**config.mk**
```make
export PLATFORM = asap7
export DESIGN_NAME = darkfetch
export DESIGN_NICKNAME = d
export VERILOG_FILES = /design/src/rtl/darkfetch.sv
export SDC_FILE = /design/constraint.sdc
export NUM_CORES = 1
export LEC_CHECK = 0
export BUFFER_PORTS_ARGS = -buffer_cell BUFx2_ASAP7_75t_R
export CAP_MARGIN = 40
export CORE_MARGIN = 1
export CORE_UTILIZATION = 60
export CORNER = TC
export CTS_CLUSTER_SIZE = 25
export DETAILED_ROUTE_END_ITERATION = 6
export PLACE_DENSITY = 0.86
export SLEW_MARGIN = 20
export SYNTH_ARGS = -nofsm -noshare
export SYNTH_HDL_FRONTEND = slang
export SYNTH_SLANG_ARGS = --single-unit
```
**constraint.sdc**
```tcl
# times in ps, capacitances in fF
create_clock -name XCLK -period 410 [get_ports XCLK]
set_clock_uncertainty 5 [all_clocks]
set_input_delay 20.5 -clock XCLK [delete_from_list [all_inputs] [get_ports XCLK]]
set_output_delay 20.5 -clock XCLK [all_outputs]
set_load 2 [all_outputs]
```
**src/rtl/darkfetch.sv**
```systemverilog
// Instruction prefetch unit: issues pipelined darkbus word reads, buffers the
// returned words with their addresses in a small FIFO, and serves the core.
module darkfetch #(
  parameter logic [31:0] RESET_PC = 32'h0000_0000,
  parameter int          DEPTH    = 4
) (
  input  logic        XCLK,
  input  logic        XRES,
  output logic [31:0] BUS_ADDR,
  output logic        BUS_RW,
  output logic        BUS_EN,
  input  logic [31:0] BUS_DATA,
  input  logic        BUS_VALID,
  input  logic        FETCH_EN,
  input  logic        REDIR,
  input  logic [31:0] REDIR_PC,
  output logic [31:0] INSTR,
  output logic [31:0] INSTR_PC,
  output logic        INSTR_V,
  input  logic        INSTR_RDY
);

  localparam int          AW      = $clog2(DEPTH);
  localparam logic [31:0] PC_INIT = {RESET_PC[31:2], 2'b00};

  logic [31:0]   pc_q, pc_d;
  logic [31:0]   rsp_pc_q, rsp_pc_d;
  logic          issued_q, issued_d;
  logic [AW-1:0] rd_ptr_q, rd_ptr_d;
  logic [AW-1:0] wr_ptr_q, wr_ptr_d;
  logic [AW:0]   count_q, count_d;
  logic [31:0]   mem_data_q [DEPTH];
  logic [31:0]   mem_pc_q   [DEPTH];

  logic          issue;
  logic          cap;
  logic          pop;
  logic [AW+1:0] inflight;
  logic          unused_redir_bits;

  assign unused_redir_bits = ^REDIR_PC[1:0];

  // Occupancy uses the registered count, so a same-cycle pop never makes room
  // for a new request; the outstanding request reserves its slot.
  always_comb begin
    inflight = {1'b0, count_q} + (AW+2)'(issued_q);
    issue    = !XRES && FETCH_EN && !REDIR && (inflight < (AW+2)'(DEPTH));
    cap      = issued_q && BUS_VALID && !REDIR;
    pop      = (count_q != '0) && INSTR_RDY && !REDIR;
  end

  always_comb begin
    pc_d     = pc_q;
    rsp_pc_d = rsp_pc_q;
    issued_d = 1'b0;
    rd_ptr_d = rd_ptr_q;
    wr_ptr_d = wr_ptr_q;
    count_d  = count_q;
    if (REDIR) begin
      pc_d     = {REDIR_PC[31:2], 2'b00};
      rd_ptr_d = '0;
      wr_ptr_d = '0;
      count_d  = '0;
    end else begin
      if (issue) begin
        pc_d     = pc_q + 32'd4;
        rsp_pc_d = pc_q;
        issued_d = 1'b1;
      end
      if (cap) wr_ptr_d = wr_ptr_q + AW'(1);
      if (pop) rd_ptr_d = rd_ptr_q + AW'(1);
      case ({cap, pop})
        2'b10:   count_d = count_q + (AW+1)'(1);
        2'b01:   count_d = count_q - (AW+1)'(1);
        default: count_d = count_q;
      endcase
    end
  end

  always_ff @(posedge XCLK or posedge XRES) begin
    if (XRES) begin
      pc_q     <= PC_INIT;
      rsp_pc_q <= PC_INIT;
      issued_q <= 1'b0;
      rd_ptr_q <= '0;
      wr_ptr_q <= '0;
      count_q  <= '0;
    end else begin
      pc_q     <= pc_d;
      rsp_pc_q <= rsp_pc_d;
      issued_q <= issued_d;
      rd_ptr_q <= rd_ptr_d;
      wr_ptr_q <= wr_ptr_d;
      count_q  <= count_d;
    end
  end

  // Storage is not reset; the head is only meaningful while INSTR_V is high.
  always_ff @(posedge XCLK) begin
    if (cap) begin
      mem_data_q[wr_ptr_q] <= BUS_DATA;
      mem_pc_q[wr_ptr_q]   <= rsp_pc_q;
    end
  end

  // en stays high in the response cycle so the responder keeps driving data.
  assign BUS_ADDR = pc_q;
  assign BUS_RW   = 1'b0;
  assign BUS_EN   = issue || issued_q;
  assign INSTR_V  = (count_q != '0);
  assign INSTR    = mem_data_q[rd_ptr_q];
  assign INSTR_PC = mem_pc_q[rd_ptr_q];

endmodule

```
==> impl_metrics.py, run 1 <==
metrics = {
    "sta": {
        "period_share_pct": 93.6,
        "fin_tns_setup_ps": 0,
        "worstMarginPinSlew_ps": 197,
        "drv_slew": 0,
        "relSlewSlack_pct": 38.6,
        "hold_viol_final": 0,
        "setup_viol": 0,
        "fmax_mhz": 2610,
        "rsz0062_at_grt": "false",
        "period_needed_ps": 384,
    },
    "global_route": {
        "grtUsageTotal_pct": 12.6,
        "grt_max_degree": 95,
        "gr-total-overflow": 0,
        "first_global_vias": 15211,
        "grt_pass1_wl_mm": 7.29,
    },
    "yosys": {
        "synth_compound_area_share_pct": 25.1,
        "yosysWarnings": 1,
        "synth_seq_cells": 316,
        "synthSimpleGateAreaFrac_pct": 20.8,
        "synth_cell_types": 31,
        "synthAdderAreaFrac_pct": 0,
        "netlist_instances": 1654,
        "syn_area_per_cell_um2": 0.130,
        "synthXorXnorAreaFrac_pct": 0.524,
        "synth_comb_area_leader": "compound AO/OA/AOI/OAI gates",
        "netlist.area_leader.share_pct": 33.8,
        "ys_top_cells_by_area": "DFFHQNx1 (34%), DFFASRHQNx1 (12%), AO21x1 (11%), NAND2x1 (6.0%), AND2x2 (5.7%)",
        "ys_seq_area_share_pct": 45.8,
        "synth_area_um2": 214,
        "yosys.area.top_type": "DFFHQNx1",
    },
    "worst_setup_path": {
        "worstPathMaxFanout": 14,
        "worst_path_max_delay_cell": "OR4x1",
        "worstPathRequired_ps": 494,
        "cp_cell_sequence": "OR5x1, OR4x1, BUFx3, OA21x2, OA21x2, AO221x1, BUFx2",
        "start_kind": "flip-flop",
        "cp-end-kind": "flip-flop",
        "crit_type": "reg -> reg",
        "slowest_delay_ps": 87,
        "cp.arrival_ps": 468,
        "crit_top_cell": "OA21x2",
    },
    "cts": {
        "htree_levels": 2,
        "clock_sinks": 316,
        "path_clk_slew_ps": 16,
        "cts_buffers": 38,
        "cts_buffer_depth": 3,
        "ctsRootBufferMaster": "BUFx4",
        "cts_tree": "built",
        "clk_latency_ps": 98,
    },
    "finish": {
        "nets": 2177,
        "final_area_um2": 257,
        "antenna_cells": 0,
        "area_growth_pct": 20.0,
        "drive_gt1_share_pct": 39.4,
    },
    "routing": {
        "firstDrtPassIters": 4,
        "wirelength_mm": 4.60,
        "drc": 0,
        "postRouteAntennaNets": 0,
        "wire_per_inst_um": 2.03,
        "drt-initial-drc-count": 386,
        "dr_total_vias": 16327,
        "via_per_inst": 7.20,
    },
    "die": {
        "ios": 169,
        "die_width_um": 20.9,
        "initial_core_util_pct": 61.0,
        "die_h_um": 20.9,
        "num_rows": 69,
        "core-area_um2": 351,
        "die_area_um2": 437,
    },
    "placed_design": {
        "place_hpwl_mm": 2.61,
        "place_area_um2": 227,
        "gp_congestion": 0.541,
        "io_buffers": 161,
    },
    "pwr": {
        "p_total_mw": 2.66,
        "cellLeakagePower_nw": 234,
        "powerDensity_nw_per_um2": 10300,
        "ir_drop_mv": 3.04,
    },
    "worst_hold_path": {
        "min_path_type": "in -> reg",
    },
    "run": {
        "maxCapViolCount": 0,
    },
    "outcome": {
        "outcome": "finished, final reports clean",
    },
}
-- stage by stage --
stage,setup WS (ps),util (%),hold slack [ps],std cells
6_report,26.4,73.2,5.31,2269
5_1_grt,20.6,73.2,0.496,2269
4_1_cts,13.5,73.0,0.0377,2265
3_5_place_dp,58.8,64.6,45.2,1928
3_3_place_gp,59.7,64.6,44.8,1928
2_1_floorplan,95.8,-,23.7,1725
-- layout by cell type, fill, tap and decap left out --
master,n
BUFx24,2
DFFASRHQNx1,68
BUFx3,16
OR4x1,10
AND3x1,10
BUFx4f,8
INVx2,1
AND2x2,140
NOR2x1,138
OR5x1,6
BUFx6f,10
DFFHQNx1,248
OA21x2,85
BUFx4,5
XNOR2x2,5
AND5x1,2
BUFx2,446
AO222x2,1
NAND2x1,147
OAI21x1,4
TIELOx1,5
BUFx10,2
INVx1,169
NOR3x1,5
BUFx8,35
AO221x1,8
OA211x2,69
INVx3,3
AOI21x1,71
XOR2x2,2
BUFx16f,1
TIEHIx1,68
AO21x1,281
OR3x1,26
AO22x1,10
AO32x1,9
OR2x2,9
NAND3x1,1
AND4x1,5
-- critical path: cells and delay by family (launching register included) --
kind                   cells  cell delay [ps]
AND/OR/NAND/NOR            2              146
flip-flops                 1               77
AO/OA/AOI/OAI              3               79
buffers and inverters      2               64
-- registers in the layout, summed over array words and instances, names as in the netlist --
register and cells:
rsp_pc_q 30, rd_ptr_q 2, wr_ptr_q 2, mem_data_q 128, count_q 3, mem_pc_q 120
issued_q 1, BUS_ADDR 30
-- metal layers --
layer | track usage [%] | part of all wire [%] | vias up | wire length [um]
M7 | 0 | 0 | - | 0
M6 | 0 | 0 | 0 | 0
M5 | 2.53 | 2.7 | 0 | 124
M4 | 3.11 | 12 | 151 | 564
M3 | 27.1 | 51 | 1225 | 2330
M2 | 28.1 | 34 | 8678 | 1580
M1 | - | - | 6273 | -
-- kinds of logic after synthesis --
group,Yosys count
compound gates,538
simple gates,499
flops,316
buf+inv,292
xor+xnor,7
other cells,2
-- cell usage after synthesis --
| master | instances |
|---|---|
| AO21x1 | 281 |
| DFFHQNx1 | 248 |
| INVx1 | 170 |
| NAND2x1 | 147 |
| AND2x2 | 140 |
| NOR2x1 | 138 |
| BUFx2 | 116 |
| OA21x2 | 85 |
| AOI21x1 | 71 |
| OA211x2 | 69 |
| DFFASRHQNx1 | 68 |
| OR3x1 | 26 |
| AND3x1 | 10 |
| AO22x1 | 10 |
| OR4x1 | 10 |
| AO32x1 | 9 |
| OR2x2 | 9 |
| AO221x1 | 8 |
| OR5x1 | 6 |
| AND4x1 | 5 |
| NOR3x1 | 5 |
| XNOR2x2 | 5 |
| OAI21x1 | 4 |
| BUFx3 | 3 |
| BUFx6f | 3 |
| AND5x1 | 2 |
| XOR2x2 | 2 |
| AO222x2 | 1 |
| NAND3x1 | 1 |
| TIEHIx1 | 1 |
| TIELOx1 | 1 |
-- power by group --
group / leakage (nW) / internal, mW / switching [mW] / total, mW
Combinational: 155 / 0.404 / 0.382 / 0.786
Clock: 12.6 / 0.429 / 0.324 / 0.753
Sequential: 66.6 / 1.03 / 0.0833 / 1.12
-- worst paths after layout --
path	start	end	slack (ps)	depth (start not counted)
max in group asynchronous	XRES	rsp_pc_q[24]	343	6
worst min register to register	mem_pc_q[2][7]	mem_pc_q[2][7]	49	1
worst max-delay path	BUS_ADDR[2]	BUS_ADDR[16]	26	7
worst max register to register	BUS_ADDR[2]	BUS_ADDR[16]	26	7
min in group asynchronous	XRES	BUS_ADDR[12]	12	6
worst min-delay path	REDIR_PC[2]	BUS_ADDR[2]	5	6
-- layout make-up --
| cell class | instances | area [um^2] |
|---|---|---|
| tie | 73 | 3.19 |
| fill | 1565 | 94.2 |
| multi-input combinational | 1044 | 99.4 |
| clock buffer | 61 | 9.37 |
| tap | 138 | 4.02 |
| clock inverter | 3 | 0.190 |
| inverter | 170 | 7.48 |
| sequential | 316 | 98.1 |
| timing repair buffer | 464 | 35.2 |
-- what timing repair did --
item                                   in CTS  in global routing
setup buffers                               0                  1
resized for setup                           1                  0
setup endpoints to repair                   1                  2
hold buffers                              273                  2
endpoints found under the hold margin     190                  2
Power figures use the tool's default switching activity.
==> run 2, diff against run 1 <==
--- a/config.mk
+++ b/config.mk
@@ -8,11 +8,11 @@
 export BUFFER_PORTS_ARGS = -buffer_cell BUFx2_ASAP7_75t_R
 export CAP_MARGIN = 40
 export CORE_MARGIN = 1
-export CORE_UTILIZATION = 60
+export CORE_UTILIZATION = 54
 export CORNER = TC
 export CTS_CLUSTER_SIZE = 25
 export DETAILED_ROUTE_END_ITERATION = 6
-export PLACE_DENSITY = 0.86
+export PLACE_DENSITY = 0.82
 export SLEW_MARGIN = 20
 export SYNTH_ARGS = -nofsm -noshare
 export SYNTH_HDL_FRONTEND = slang
==> constraint.sdc (replaced) <==
# times in ps, capacitances in fF
create_clock -name XCLK -period 310 [get_ports XCLK]
set_clock_uncertainty 5 [all_clocks]
set_input_delay 15.5 -clock XCLK [delete_from_list [all_inputs] [get_ports XCLK]]
set_output_delay 15.5 -clock XCLK [all_outputs]
set_load 2 [all_outputs]
==> run 2 against run 1 <==
Net effect: the run now ends with negative setup slack unresolved; sequential power grew 31%; combinational power rose by 53%; non-clock buffer count rose by 47; via count grew 2.5%; final area is 3.8% higher; flip-flop and latch count unchanged; count of clock-buffer cells in the layout rose by 3; critical endpoint is now INSTR_PC[12].
==> impl_metrics.py, run 2 (same netlist as run 1, synthesis figures left out) <==
metrics = {
    "outcome": {
        "outcome": "complete, but fails checks",
        "violations": "negative setup slack",
    },
    "routing": {
        "postRouteAntennaNets": 0,
        "via_per_inst": 7.20,
        "m3_wirelength_mm": 2.60,
        "wirelength_mm": 5.15,
        "firstDrtPassIters": 4,
        "drt-initial-drc-count": 384,
        "dr_total_vias": 16739,
        "wl_m4_um": 652,
        "wire_per_inst_um": 2.21,
        "drc": 0,
        "wirelength_m2_mm": 1.74,
    },
    "global_route": {
        "grtUsageTotal_pct": 12.4,
        "gr-total-overflow": 0,
        "first_global_vias": 15765,
        "grt_pass1_wl_mm": 7.82,
        "grt_max_degree": 64,
    },
    "finish": {
        "fin_util_pct": 68.1,
        "area_growth_pct": 24.5,
        "fillers": 1751,
        "largest_reg_flops": 128,
        "final_common_cell": "BUFx2",
        "largest_register": "mem_data_q",
        "nets": 2224,
        "mostFrequentLayoutCells": "BUFx2 (385), AO21x1 (281), DFFHQNx1 (248), INVx1 (167), AND2x2 (139)",
        "top_regs": "mem_data_q (128), mem_pc_q (120)",
        "final_area_um2": 267,
        "drive_gt1_share_pct": 41.7,
        "antenna_cells": 0,
    },
    "pwr": {
        "combPwrFrac_pct": 33.1,
        "p_total_mw": 3.62,
        "cellLeakagePower_nw": 256,
        "ir_drop_mv": 5.16,
        "seq_power_share_pct": 40.8,
        "switchingPower_mw": 1.09,
        "clkPwrFrac_pct": 26.2,
        "powerDensity_nw_per_um2": 13600,
        "switching_share_pct": 30.1,
        "internal_power_mw": 2.53,
    },
    "sta": {
        "worstMarginPinSlew_ps": 172,
        "fmax_mhz": 2440,
        "hold_viol_final": 0,
        "period_needed_ps": 410,
        "period_share_pct": 132,
        "rsz0062_at_grt": "true",
        "fin_tns_setup_ps": -4488,
        "drv_slew": 0,
        "relSlewSlack_pct": 46.4,
        "layout_setup_ws_ps": -100,
        "setup_viol": 75,
        "hold_ws_ps": 7.78,
    },
    "cts": {
        "htree_levels": 2,
        "cts_buffer_depth": 3,
        "clock_sinks": 316,
        "ctsRootBufferMaster": "BUFx4",
        "cts_buffers": 38,
        "cts_tree": "built",
        "clk_latency_ps": 98,
        "path_clk_slew_ps": 16,
    },
    "placed_design": {
        "place_hpwl_mm": 2.87,
        "io_buffers": 161,
        "gp_congestion": 0.540,
        "place_area_um2": 232,
    },
    "worst_setup_path": {
        "cp_top_family": "compound AO/OA/AOI/OAI gates",
        "worst_path_max_delay_cell": "OA211x2",
        "crit_type": "reg -> out",
        "cp.arrival_ps": 390,
        "worstPathMaxFanout": 62,
        "path_buf_inv": 3,
        "start_kind": "flip-flop",
        "cp_cell_sequence": "INVx2, BUFx10, OA211x2, AO21x1, BUFx3",
        "slowest_delay_ps": 85,
        "cp-end-kind": "primary output",
        "worstPathRequired_ps": 290,
    },
    "die": {
        "die_area_um2": 480,
        "die_width_um": 21.9,
        "ios": 169,
        "core-area_um2": 392,
        "initial_core_util_pct": 54.7,
        "die_h_um": 21.9,
        "num_rows": 73,
    },
    "worst_hold_path": {
        "min_path_type": "in -> reg",
    },
    "run": {
        "maxCapViolCount": 0,
    },
}
run 2: changes by cell type in the layout (fill, tap and decap cells not counted), moves of 7 or more:
cell,change
NAND2x1,-13
NAND2x2,+13
BUFx6f,+16
BUFx2,-61
BUFx3,+76
BUFx12f,+7
run 2: layout make-up:
class / instances / area (um^2) / area share (%)
Clock buffer: 64 / 8.86 / 3.33
Clock inverter: 2 / 0.146 / 0.0547
Inverter: 170 / 7.48 / 2.81
Multi-Input combinational cell: 1044 / 100 / 37.6
Sequential cell: 316 / 98.1 / 36.8
Tap cell: 146 / 4.26 / 1.60
Tie cell: 73 / 3.19 / 1.20
Timing Repair Buffer: 511 / 44.2 / 16.6
run 2: final timing paths:
check	start	endpoint	slack, ps	cells past startpoint
hold / removal	REDIR_PC[16]	BUS_ADDR[16]	8	6
setup / recovery	rd_ptr_q[1]	INSTR_PC[12]	-100	5
hold reg to reg	mem_pc_q[2][7]	mem_pc_q[2][7]	49	1
max in group asynchronous	XRES	BUS_ADDR[17]	228	7
min in group asynchronous	XRES	rsp_pc_q[9]	11	7
setup reg to reg	BUS_ADDR[2]	BUS_ADDR[19]	-10	8
run 2: repair_timing:
item                                    CTS  global route
endpoints found under the setup margin   63           112
gates resized for setup                  66            34
hold buffers                            260             1
setup buffers                             1            11
endpoints found under the hold margin   223             1
pin swaps                                 6            27
cloned                                    6             6
run 2: through the flow:
stage / setup slack, ps / cells
after floorplan: -4.16 / 1725
after global placement: 4.54 / 1977
after detailed placement: 1.52 / 1977
after CTS: -38.6 / 2310
after global routing: -105 / 2326
final: -100 / 2326
run 2: per-layer routing:
metal  share of wire, %  track usage [%]  vias to the layer above
M2                   34             27.7                     8912
M3                   50             26.3                     1267
M6                    0                0                        0
M5                  3.0             2.98                        0
M7                    0                0                        -
M4                   13             3.17                      191
M1                    -                -                     6369
run 2: worst min-delay path: stages:
cell	delay, ps
BUFx2	15
BUFx2	17
BUFx2	17
BUFx2	17
BUFx2	17
AO221x1	25
run 2: power by group through the flow:
| stage | Sequential [mW] | Combinational [mW] | Clock, mW |
|---|---|---|---|
| floorplan | 1.49 | 0.737 | 0 |
| global placement | 1.50 | 0.990 | 0 |
| detailed placement | 1.51 | 1.00 | 0 |
| CTS | 1.47 | 1.16 | 0.946 |
| global route | 1.48 | 1.25 | 0.989 |
| finish | 1.47 | 1.20 | 0.946 |
==> run 3, diff against run 2 <==
--- a/config.mk
+++ b/config.mk
@@ -13,6 +13,7 @@
 export CTS_CLUSTER_SIZE = 25
 export DETAILED_ROUTE_END_ITERATION = 6
 export PLACE_DENSITY = 0.82
+export SETUP_SLACK_MARGIN = 5.0
 export SLEW_MARGIN = 20
 export SYNTH_ARGS = -nofsm -noshare
 export SYNTH_HDL_FRONTEND = slang
==> run 3 against run 2 <==
Net effect: the flow still finishes with violations (negative setup slack); first-iteration DRC count decreased by 1.3%; clock power increased by 0.5%; global-route usage decreased by 0.14 points; critical endpoint is now INSTR[13]; largest cell class unchanged; largest power group unchanged.
==> impl_metrics.py, run 3 (same netlist as run 1, synthesis figures left out) <==
metrics = {
    "cts": {
        "ctsRootBufferMaster": "BUFx4",
        "clk_latency_ps": 99,
        "htree_levels": 2,
        "path_clk_slew_ps": 16,
        "clock_sinks": 316,
        "cts_buffer_depth": 3,
        "cts_tree": "built",
        "cts_buffers": 39,
    },
    "finish": {
        "fin_util_pct": 69.0,
        "mostFrequentLayoutCells": "BUFx2 (383), AO21x1 (281), DFFHQNx1 (248), INVx1 (169), AND2x2 (138)",
        "top_regs": "mem_data_q (128), mem_pc_q (120)",
        "drive_gt1_share_pct": 41.9,
        "area_growth_pct": 26.1,
        "largest_reg_flops": 128,
        "largest_register": "mem_data_q",
        "antenna_cells": 0,
        "nets": 2233,
        "final_cells": 2335,
        "final_common_cell": "BUFx2",
        "final_area_um2": 270,
    },
    "routing": {
        "via_per_inst": 7.36,
        "dr_total_vias": 17176,
        "firstDrtPassIters": 4,
        "wirelength_mm": 5.35,
        "drt-initial-drc-count": 379,
        "wire_per_inst_um": 2.29,
        "drc": 0,
        "postRouteAntennaNets": 0,
    },
    "placed_design": {
        "gp_congestion": 0.546,
        "io_buffers": 161,
        "post-place-ws_ps": -2.16,
        "place_area_um2": 232,
        "place_hpwl_mm": 2.80,
        "placedCellCount": 1968,
    },
    "die": {
        "core-area_um2": 392,
        "ios": 169,
        "initial_core_util_pct": 54.7,
        "die_h_um": 21.9,
        "num_rows": 73,
        "die_area_um2": 480,
        "die_width_um": 21.9,
    },
    "worst_setup_path": {
        "reg2reg_slack_ps": -23,
        "crit_type": "reg -> out",
        "crit_start": "rd_ptr_q[0]",
        "worst_path_max_delay_cell": "DFFASRHQNx1",
        "worstPathMaxFanout": 8,
        "path_buf_inv": 4,
        "timing.rr.end": "BUS_ADDR[28]",
        "cp_cell_sequence": "BUFx6f, BUFx12f, BUFx24, NAND2x1, OA211x2, AO21x1, BUFx3",
        "r2r_cells": 6,
        "slowest_delay_ps": 59,
        "cp-end-kind": "primary output",
        "cp.depth": 7,
        "cp.arrival_ps": 333,
        "start_kind": "flip-flop",
        "worstPathRequired_ps": 290,
        "cp_top_family": "buffers and inverters",
        "r2r_start": "BUS_ADDR[3]",
    },
    "sta": {
        "fin_tns_setup_ps": -2542,
        "hold_viol_final": 0,
        "layout_setup_ws_ps": -43.1,
        "drv_slew": 0,
        "relSlewSlack_pct": 67.0,
        "rsz0062_at_grt": "true",
        "period_share_pct": 114,
        "setup_viol": 77,
        "worstMarginPinSlew_ps": 106,
        "fmax_mhz": 2830,
        "period_needed_ps": 353,
        "hold_ws_ps": 5.75,
    },
    "global_route": {
        "gr-total-overflow": 0,
        "grt_pass1_wl_mm": 7.73,
        "grtUsageTotal_pct": 12.2,
        "grt_max_degree": 59,
        "first_global_vias": 15529,
    },
    "outcome": {
        "outcome": "complete, but fails checks",
        "violations": "negative setup slack",
    },
    "worst_hold_path": {
        "min_to": "mem_data_q[1][20]",
        "worstHoldPathCells": 6,
        "hp-start": "BUS_DATA[20]",
        "min_path_type": "in -> reg",
    },
    "pwr": {
        "powerDensity_nw_per_um2": 13600,
        "p_total_mw": 3.68,
        "cellLeakagePower_nw": 266,
        "ir_drop_mv": 5.29,
    },
    "run": {
        "maxCapViolCount": 0,
    },
}
run 3: final cells by class:
class                      instances  area (um^2)
fill                            1672          122
sequential                       316         98.1
tap                              146         4.26
inverter                         170         7.51
clock buffer                      63         8.81
tie                               73         3.19
multi-input combinational       1044          101
clock inverter                     4        0.233
timing repair buffer             519         47.4
run 3: power breakdown:
| group | internal [mW] | switching, mW | total (mW) |
|---|---|---|---|
| logic | 0.686 | 0.573 | 1.26 |
| registers | 1.37 | 0.106 | 1.47 |
| clock network | 0.522 | 0.429 | 0.951 |
run 3: how the worst max path moves through the flow:
stage | end
after floorplan | BUS_ADDR[17]
after global placement | BUS_ADDR[28]
after detailed placement | BUS_ADDR[28]
after CTS | INSTR_PC[2]
after global routing | INSTR[28]
final | INSTR[13]
run 3: worst min-delay path, stage by stage:
cell,delay (ps)
BUFx2,15
BUFx2,17
BUFx2,17
BUFx2,17
BUFx2,20
AO21x1,21
run 3: timing repair:
action	4_1_cts	5_1_grt
hold buffers	259	7
gates cloned	7	22
setup endpoints to repair	73	142
endpoints found under the hold margin	243	8
gates resized for setup	60	79
setup buffers	3	6
pin swaps	19	31
run 3: routing by layer:
layer / wire length, um / part of all wire [%] / vias to the layer above / track usage [%]
M3: 2650 / 50 / 1501 / 25.8
M6: 0 / 0 / 0 / 0
M2: 1770 / 33 / 9092 / 27.7
M7: 0 / 0 / - / 0
M1: - / - / 6386 / -
M5: 188 / 3.5 / 0 / 2.70
M4: 743 / 14 / 197 / 3.32
